File: src/rtl/query_crc5_tx_if.sv
// Query frame transmitter bus.
// Groups the frame request (start/abort), the bit-rate strobe, the Query
// field inputs and the serial/status outputs of query_crc5_tx.
//   master : frame requester / bit consumer (drives start, abort, bit_en, fields)
//   slave  : the transmitter itself (drives bitout, bitvalid, busy, done, crc_out)
interface query_crc5_tx_if;
    logic       start;
    logic       abort;
    logic       bit_en;
    logic       dr;
    logic [1:0] m;
    logic       trext;
    logic [1:0] sel;
    logic [1:0] session;
    logic       target;
    logic [3:0] q;
    logic       bitout;
    logic       bitvalid;
    logic       busy;
    logic       done;
    logic [4:0] crc_out;

    modport master (
        output start, abort, bit_en, dr, m, trext, sel, session, target, q,
        input  bitout, bitvalid, busy, done, crc_out
    );

    modport slave (
        input  start, abort, bit_en, dr, m, trext, sel, session, target, q,
        output bitout, bitvalid, busy, done, crc_out
    );
endinterface

File: src/rtl/query_crc5_tx.sv
// Serial transmitter for a Query command frame protected by CRC5.
// A frame is 17 payload bits {CMD_CODE, dr, m, trext, sel, session, target, q}
// followed by the 5-bit CRC (x^5+x^3+1, preset CRC_PRESET), all MSB first,
// one bit per sampled bit_en strobe: 22 bits in total.
// Ports:
//   clk           : single clock, all state changes on its rising edge
//   masterreset_n : asynchronous active-low reset
//   bus (slave)   : start/abort/bit_en/fields in; bitout, bitvalid, busy,
//                   done, crc_out out (all registered)
module query_crc5_tx #(
    parameter logic [3:0] CMD_CODE   = 4'b1000,
    parameter logic [4:0] CRC_PRESET = 5'b01001
) (
    input  logic           clk,
    input  logic           masterreset_n,
    query_crc5_tx_if.slave bus
);

    typedef enum logic [1:0] {
        IDLE    = 2'b00,
        PAYLOAD = 2'b01,
        CRC     = 2'b10
    } state_t;

    state_t      state_r, state_s;
    logic [16:0] sr_r, sr_s;
    logic [4:0]  cnt_r, cnt_s;
    logic [4:0]  crc_r, crc_s;
    logic [4:0]  crc_sh_r, crc_sh_s;
    logic [4:0]  crc_out_r, crc_out_s;
    logic [4:0]  crc_step_s;
    logic        busy_r, busy_s;
    logic        bitout_r, bitout_s;
    logic        bitvalid_r, bitvalid_s;
    logic        done_r, done_s;

    // One serial CRC5 step (x^5+x^3+1) for input bit b.
    function automatic logic [4:0] crc5_step(input logic [4:0] crc, input logic b);
        logic f;
        f = b ^ crc[4];
        crc5_step = {crc[3], crc[2] ^ f, crc[1], crc[0], f};
    endfunction

    assign crc_step_s = crc5_step(crc_r, sr_r[16]);

    // State register.
    always_ff @(posedge clk or negedge masterreset_n) begin
        if (!masterreset_n) begin
            state_r <= IDLE;
        end else begin
            state_r <= state_s;
        end
    end

    // Next-state logic; abort wins over bit_en and also vetoes a start in IDLE.
    always_comb begin
        state_s = state_r;
        case (state_r)
            IDLE: begin
                if (bus.start && !bus.abort) begin
                    state_s = PAYLOAD;
                end else begin
                    state_s = IDLE;
                end
            end
            PAYLOAD: begin
                if (bus.abort) begin
                    state_s = IDLE;
                end else if (bus.bit_en && (cnt_r == 5'd16)) begin
                    state_s = CRC;
                end else begin
                    state_s = PAYLOAD;
                end
            end
            CRC: begin
                if (bus.abort) begin
                    state_s = IDLE;
                end else if (bus.bit_en && (cnt_r == 5'd4)) begin
                    state_s = IDLE;
                end else begin
                    state_s = CRC;
                end
            end
            default: begin
                state_s = IDLE;
            end
        endcase
    end

    // Datapath and output next values. A bit_en on the accept edge is not
    // looked at because IDLE only reacts to start.
    always_comb begin
        sr_s       = sr_r;
        cnt_s      = cnt_r;
        crc_s      = crc_r;
        crc_sh_s   = crc_sh_r;
        crc_out_s  = crc_out_r;
        busy_s     = busy_r;
        bitout_s   = bitout_r;
        bitvalid_s = 1'b0;
        done_s     = 1'b0;
        case (state_r)
            IDLE: begin
                if (bus.start && !bus.abort) begin
                    sr_s   = {CMD_CODE, bus.dr, bus.m, bus.trext, bus.sel,
                              bus.session, bus.target, bus.q};
                    crc_s  = CRC_PRESET;
                    cnt_s  = 5'd0;
                    busy_s = 1'b1;
                end else begin
                    busy_s = 1'b0;
                end
            end
            PAYLOAD: begin
                if (bus.abort) begin
                    busy_s = 1'b0;
                end else if (bus.bit_en) begin
                    bitout_s   = sr_r[16];
                    bitvalid_s = 1'b1;
                    sr_s       = {sr_r[15:0], 1'b0};
                    crc_s      = crc_step_s;
                    if (cnt_r == 5'd16) begin
                        // Snapshot includes the 17th bit's CRC update.
                        cnt_s    = 5'd0;
                        crc_sh_s = crc_step_s;
                    end else begin
                        cnt_s = cnt_r + 5'd1;
                    end
                end else begin
                    busy_s = 1'b1;
                end
            end
            CRC: begin
                if (bus.abort) begin
                    busy_s = 1'b0;
                end else if (bus.bit_en) begin
                    bitout_s   = crc_sh_r[4];
                    bitvalid_s = 1'b1;
                    crc_sh_s   = {crc_sh_r[3:0], 1'b0};
                    if (cnt_r == 5'd4) begin
                        cnt_s     = 5'd0;
                        done_s    = 1'b1;
                        busy_s    = 1'b0;
                        crc_out_s = crc_r;
                    end else begin
                        cnt_s = cnt_r + 5'd1;
                    end
                end else begin
                    busy_s = 1'b1;
                end
            end
            default: begin
                busy_s = 1'b0;
            end
        endcase
    end

    // Datapath and output registers.
    always_ff @(posedge clk or negedge masterreset_n) begin
        if (!masterreset_n) begin
            sr_r       <= 17'd0;
            cnt_r      <= 5'd0;
            crc_r      <= 5'd0;
            crc_sh_r   <= 5'd0;
            crc_out_r  <= 5'd0;
            busy_r     <= 1'b0;
            bitout_r   <= 1'b0;
            bitvalid_r <= 1'b0;
            done_r     <= 1'b0;
        end else begin
            sr_r       <= sr_s;
            cnt_r      <= cnt_s;
            crc_r      <= crc_s;
            crc_sh_r   <= crc_sh_s;
            crc_out_r  <= crc_out_s;
            busy_r     <= busy_s;
            bitout_r   <= bitout_s;
            bitvalid_r <= bitvalid_s;
            done_r     <= done_s;
        end
    end

    assign bus.bitout   = bitout_r;
    assign bus.bitvalid = bitvalid_r;
    assign bus.busy     = busy_r;
    assign bus.done     = done_r;
    assign bus.crc_out  = crc_out_r;

endmodule

File: src/flat_wrapper.sv
// flat-port wrapper written by rule: the top's interface ports become plain ports
module query_crc5_tx_flat 
#(
    parameter logic [3:0] CMD_CODE   = 4'b1000,
    parameter logic [4:0] CRC_PRESET = 5'b01001
)
  (clk, masterreset_n, bus_start, bus_abort, bus_bit_en, bus_dr, bus_m, bus_trext, bus_sel, bus_session, bus_target, bus_q, bus_bitout, bus_bitvalid, bus_busy, bus_done, bus_crc_out);
  query_crc5_tx_if bus_i ();
  input  logic clk;
  input  logic masterreset_n;
  input wire logic [$bits(bus_i.start)-1:0] bus_start;
  input wire logic [$bits(bus_i.abort)-1:0] bus_abort;
  input wire logic [$bits(bus_i.bit_en)-1:0] bus_bit_en;
  input wire logic [$bits(bus_i.dr)-1:0] bus_dr;
  input wire logic [$bits(bus_i.m)-1:0] bus_m;
  input wire logic [$bits(bus_i.trext)-1:0] bus_trext;
  input wire logic [$bits(bus_i.sel)-1:0] bus_sel;
  input wire logic [$bits(bus_i.session)-1:0] bus_session;
  input wire logic [$bits(bus_i.target)-1:0] bus_target;
  input wire logic [$bits(bus_i.q)-1:0] bus_q;
  output wire logic [$bits(bus_i.bitout)-1:0] bus_bitout;
  output wire logic [$bits(bus_i.bitvalid)-1:0] bus_bitvalid;
  output wire logic [$bits(bus_i.busy)-1:0] bus_busy;
  output wire logic [$bits(bus_i.done)-1:0] bus_done;
  output wire logic [$bits(bus_i.crc_out)-1:0] bus_crc_out;
  assign bus_i.start = bus_start;
  assign bus_i.abort = bus_abort;
  assign bus_i.bit_en = bus_bit_en;
  assign bus_i.dr = bus_dr;
  assign bus_i.m = bus_m;
  assign bus_i.trext = bus_trext;
  assign bus_i.sel = bus_sel;
  assign bus_i.session = bus_session;
  assign bus_i.target = bus_target;
  assign bus_i.q = bus_q;
  assign bus_bitout = bus_i.bitout;
  assign bus_bitvalid = bus_i.bitvalid;
  assign bus_busy = bus_i.busy;
  assign bus_done = bus_i.done;
  assign bus_crc_out = bus_i.crc_out;
  query_crc5_tx #(.CMD_CODE(CMD_CODE), .CRC_PRESET(CRC_PRESET)) u_core (.clk(clk), .masterreset_n(masterreset_n), .bus(bus_i));
endmodule
File: config.mk
export PLATFORM = ihp-sg13g2
export DESIGN_NAME = query_crc5_tx_flat
export DESIGN_NICKNAME = d
export VERILOG_FILES = /design/src/rtl/query_crc5_tx_if.sv /design/src/rtl/query_crc5_tx.sv /design/src/flat_wrapper.sv
export SDC_FILE = /design/constraint.sdc
export NUM_CORES = 1
export LEC_CHECK = 0
export ABC_AREA = 1
export BUFFER_PORTS_ARGS = -buffer_cell sg13g2_buf_2
export CAP_MARGIN = 10
export CORE_UTILIZATION = 29
export CTS_BUF_LIST = sg13g2_buf_2
export CTS_CLUSTER_SIZE = 6
export DETAILED_ROUTE_END_ITERATION = 10
export GPL_TIMING_DRIVEN = 1
export PLACE_DENSITY = 0.47
export SETUP_SLACK_MARGIN = 0.3
export SYNTH_ARGS = -nofsm -noshare
export SYNTH_HDL_FRONTEND = slang
export SYNTH_SLANG_ARGS = --single-unit
File: constraint.sdc
create_clock -name clk -period 1.1 [get_ports clk]
set_input_delay 0 -clock clk [delete_from_list [all_inputs] [get_ports clk]]
set_output_delay 0 -clock clk [all_outputs]
set_load 0.05 [all_outputs]
==> metrics <==
P_sw=696 µW; outcome=completed; vias in the first global route=1888; Setup Skew=approximately 15 ps; max-fanout violation count=0; die height=149 µm; syn_area_per_cell=15.5 µm²; CP max stage cell=dfrbpq_2; Pre-Repair DR Iteration Count=4; internal cell power=2.84 mW; CP Cell Sequence=inv_4 > nor2_2 > buf_2 > buf_8 > nand2_1 > nand2_1 > nand3_1 > nand2_1; area grow syn2layout=36.3%; I/O pin cnt=27; Final Slew Violations=0; wl on Metal2=3.64 mm; ant diodes=0; Most common cell on crit path=nand2_1; CTS tree=built; H-tree depth=3; Core Region=between 0.01 and 0.015 mm²; slowest cell delay on critical path=230 ps; Routed Antenna Nets=0; Die Width=149 µm; Metal4 WL=184 µm; worst vdd rail ir drop=between 6 and 7 mV; CP endpoint kind=flop; cell area power density=695 mW/mm²; cell area after synthesis=0.00374 mm²; total gr overflow=0; number of port buffers=26; CP required=1240 ps; Num CTS Buffers=9; Clk pwr share=about 16%; leakage=488 nW; HP Class=input pin to flop; # DRC=0; Buffers & Inverters on Critical Path=3; Site Rows=29; Logic pwr share=14.5%; number of synthesis warnings=1; Initial Util=between 30 and 40%; RSZ-0062 raised after global routing=yes; Vias/cell=5.33; post-DR wirelength/cell=20.1 µm; critical path peak fanout=5; RD Place Congestion=~0.47; CP arrival=1080 ps; Die ar.=0.0221 mm²; kind of critical path=flop to flop; gr usage total=4.40%; routed length on Metal3=3.09 mm; sw frac=~20%; Distinct cells, synth=19; crit path time final=around 940 ps; initial antenna violation count=0; final worst-path cycle share=85.4%; Fin. Hold Viols=0; TritonCTS Sinks=43; final setup fails=0; maxcap violations=0; CTS Root Buffer Type=buf_2; Clock Tree Buf Depth=2; Synth Register Bits=43; layout cell share with drive strength beyond 1=32.7%; cell area after placement=between 0.004 and 0.005 mm²; Sequential Power Share=69.4%; Fmax achieved=between 1 and 1.5 GHz; DRT Wirelength=6.91 mm; max_slew headroom=92.4%; Fin Setup TNS=0 ps; n_taps=0; Slew @ Worst Pin=~190 ps; largest net degree at the start of global routing=9; final layout net count=356; CP top delay family=simple AND/OR/NAND/NOR gates; clk slew on worst S/H paths=80 ps; Fill cells=between 700 and 800; vias=about 1.8k; Final HPWL DP=approximately 4.8 mm; sequential area share after synthesis=56.3%; cell count after synthesis=241; first-pass GRT wire length=10.9 mm; cell area after layout=0.00510 mm²; worst skew pair latency=260 ps; startpoint types=flop; post-synthesis net count=259; initial drt markers=105
## power groups by stage
stage,sequential (mW),combinational [mW],clock [mW]
final,2.46,0.514,0.569
after CTS,2.46,0.429,0.595
after floorplan,2.50,0.252,0
after global routing,2.47,0.576,0.666
after detailed placement,2.50,0.383,0
after global placement,2.50,0.382,0
## worst reg2reg max path, stage delays in order (launching register included)
cell and delay (ps):
dfrbpq_2 230, inv_4 40, nor2_2 100, buf_2 110, buf_8 80, nand2_1 80, nand2_1 60, nand3_1 80
nand2_1 50
## what timing repair did
item                                   in CTS  in global routing
pin swaps                                  12                 15
gates resized for setup                    25                 44
hold buffers                               12                  1
gates cloned                                0                  0
endpoints found under the hold margin      15                  1
setup endpoints to repair                  40                 43
setup buffers                              13                 21
## layout make-up
cell class	count	area, µm²	share of cell area, %
repair buffers	94	1170	22.9
flip-flops and latches	43	2120	41.6
clock buffers	11	99.8	1.96
inverters	26	171	3.35
clock inverters	5	27.2	0.534
multi-input cells	164	1510	29.7
## Yosys cell counts
library cell	instances	area share [%]
a21oi_1	8	1.9
a22oi_1	3	0.87
buf_1	4	0.78
buf_2	1	0.24
buf_4	3	1.2
dfrbpq_1	43	56
inv_1	24	3.5
inv_2	2	0.39
nand2_1	59	11
nand2_2	3	0.87
nand2b_1	11	2.7
nand2b_2	1	0.39
nand3_1	8	1.9
nand3b_1	1	0.34
nor2_1	17	3.3
nor2_2	4	1.2
nor3_2	1	0.44
o21ai_1	44	11
xnor2_1	4	1.6
## cells by family after synthesis
| group | count (synthesis) | synth area share [%] |
|---|---|---|
| AO/OA/AOI/OAI | 55 | 13.5 |
| XOR/XNOR | 4 | 1.55 |
| buffers and inverters | 34 | 6.07 |
| flip-flops | 43 | 56.3 |
| AND/OR/NAND/NOR | 105 | 22.6 |
## through the flow
stage	utilization, %	setup WS [ps]	hold slack (ps)	instances	power [mW]
after floorplan	-	273	97.0	241	2.75
after CTS	37.1	205	1.18	321	3.48
after detailed placement	33.2	120	187	280	2.88
after global placement	33.2	145	199	280	2.88
after global routing	41.0	82.7	16.5	343	3.71
final	41.0	161	11.6	343	3.54
## final timing paths
path / depth (start not counted) / slack (ps) / to / startpoint
max in group asynchronous: 4 / 430 / u_core.sr_r[6] / masterreset_n
setup / recovery: 8 / 160 / u_core.cnt_r[0] / u_core.state_r[1]
hold reg to reg: 2 / 290 / u_core.bus.crc_out[2] / u_core.bus.crc_out[2]
setup reg to reg: 8 / 160 / u_core.cnt_r[0] / u_core.state_r[1]
min in group asynchronous: 2 / 330 / u_core.sr_r[3] / masterreset_n
hold / removal: 4 / 10 / u_core.sr_r[6] / bus_session[1]
## cell usage in the layout (no fill, tap or decap), types with 7 or more instances in the layout
cell / instances
nand3_1: 8
buf_8: 11
buf_2: 48
nor2_2: 13
o21ai_1: 44
dlygate4sd3_1: 13
nand2b_1: 11
inv_1: 25
buf_1: 29
dfrbpq_2: 7
nand2_1: 45
nor2_1: 8
dfrbpq_1: 36
nand2_2: 17
## per-layer routing
layer | GRT usage [%] | up-vias | part of all wire, %
Metal5 | 0 | - | 0
Metal4 | 0.104 | 0 | 2.7
Metal3 | 7.45 | 24 | 45
Metal2 | 10.4 | 799 | 53
Metal1 | - | 1006 | -
## state kept, by name (all words and copies together) (netlist names)
signal	flops
u_core.cnt_r	5
u_core.state_r	2
u_core.sr_r	17
u_core.bus.done	1
u_core.bus.bitout	1
u_core.bus.bitvalid	1
u_core.crc_sh_r	5
u_core.bus.busy	1
u_core.bus.crc_out	5
u_core.crc_r	5
Power figures use the tool's default switching activity.
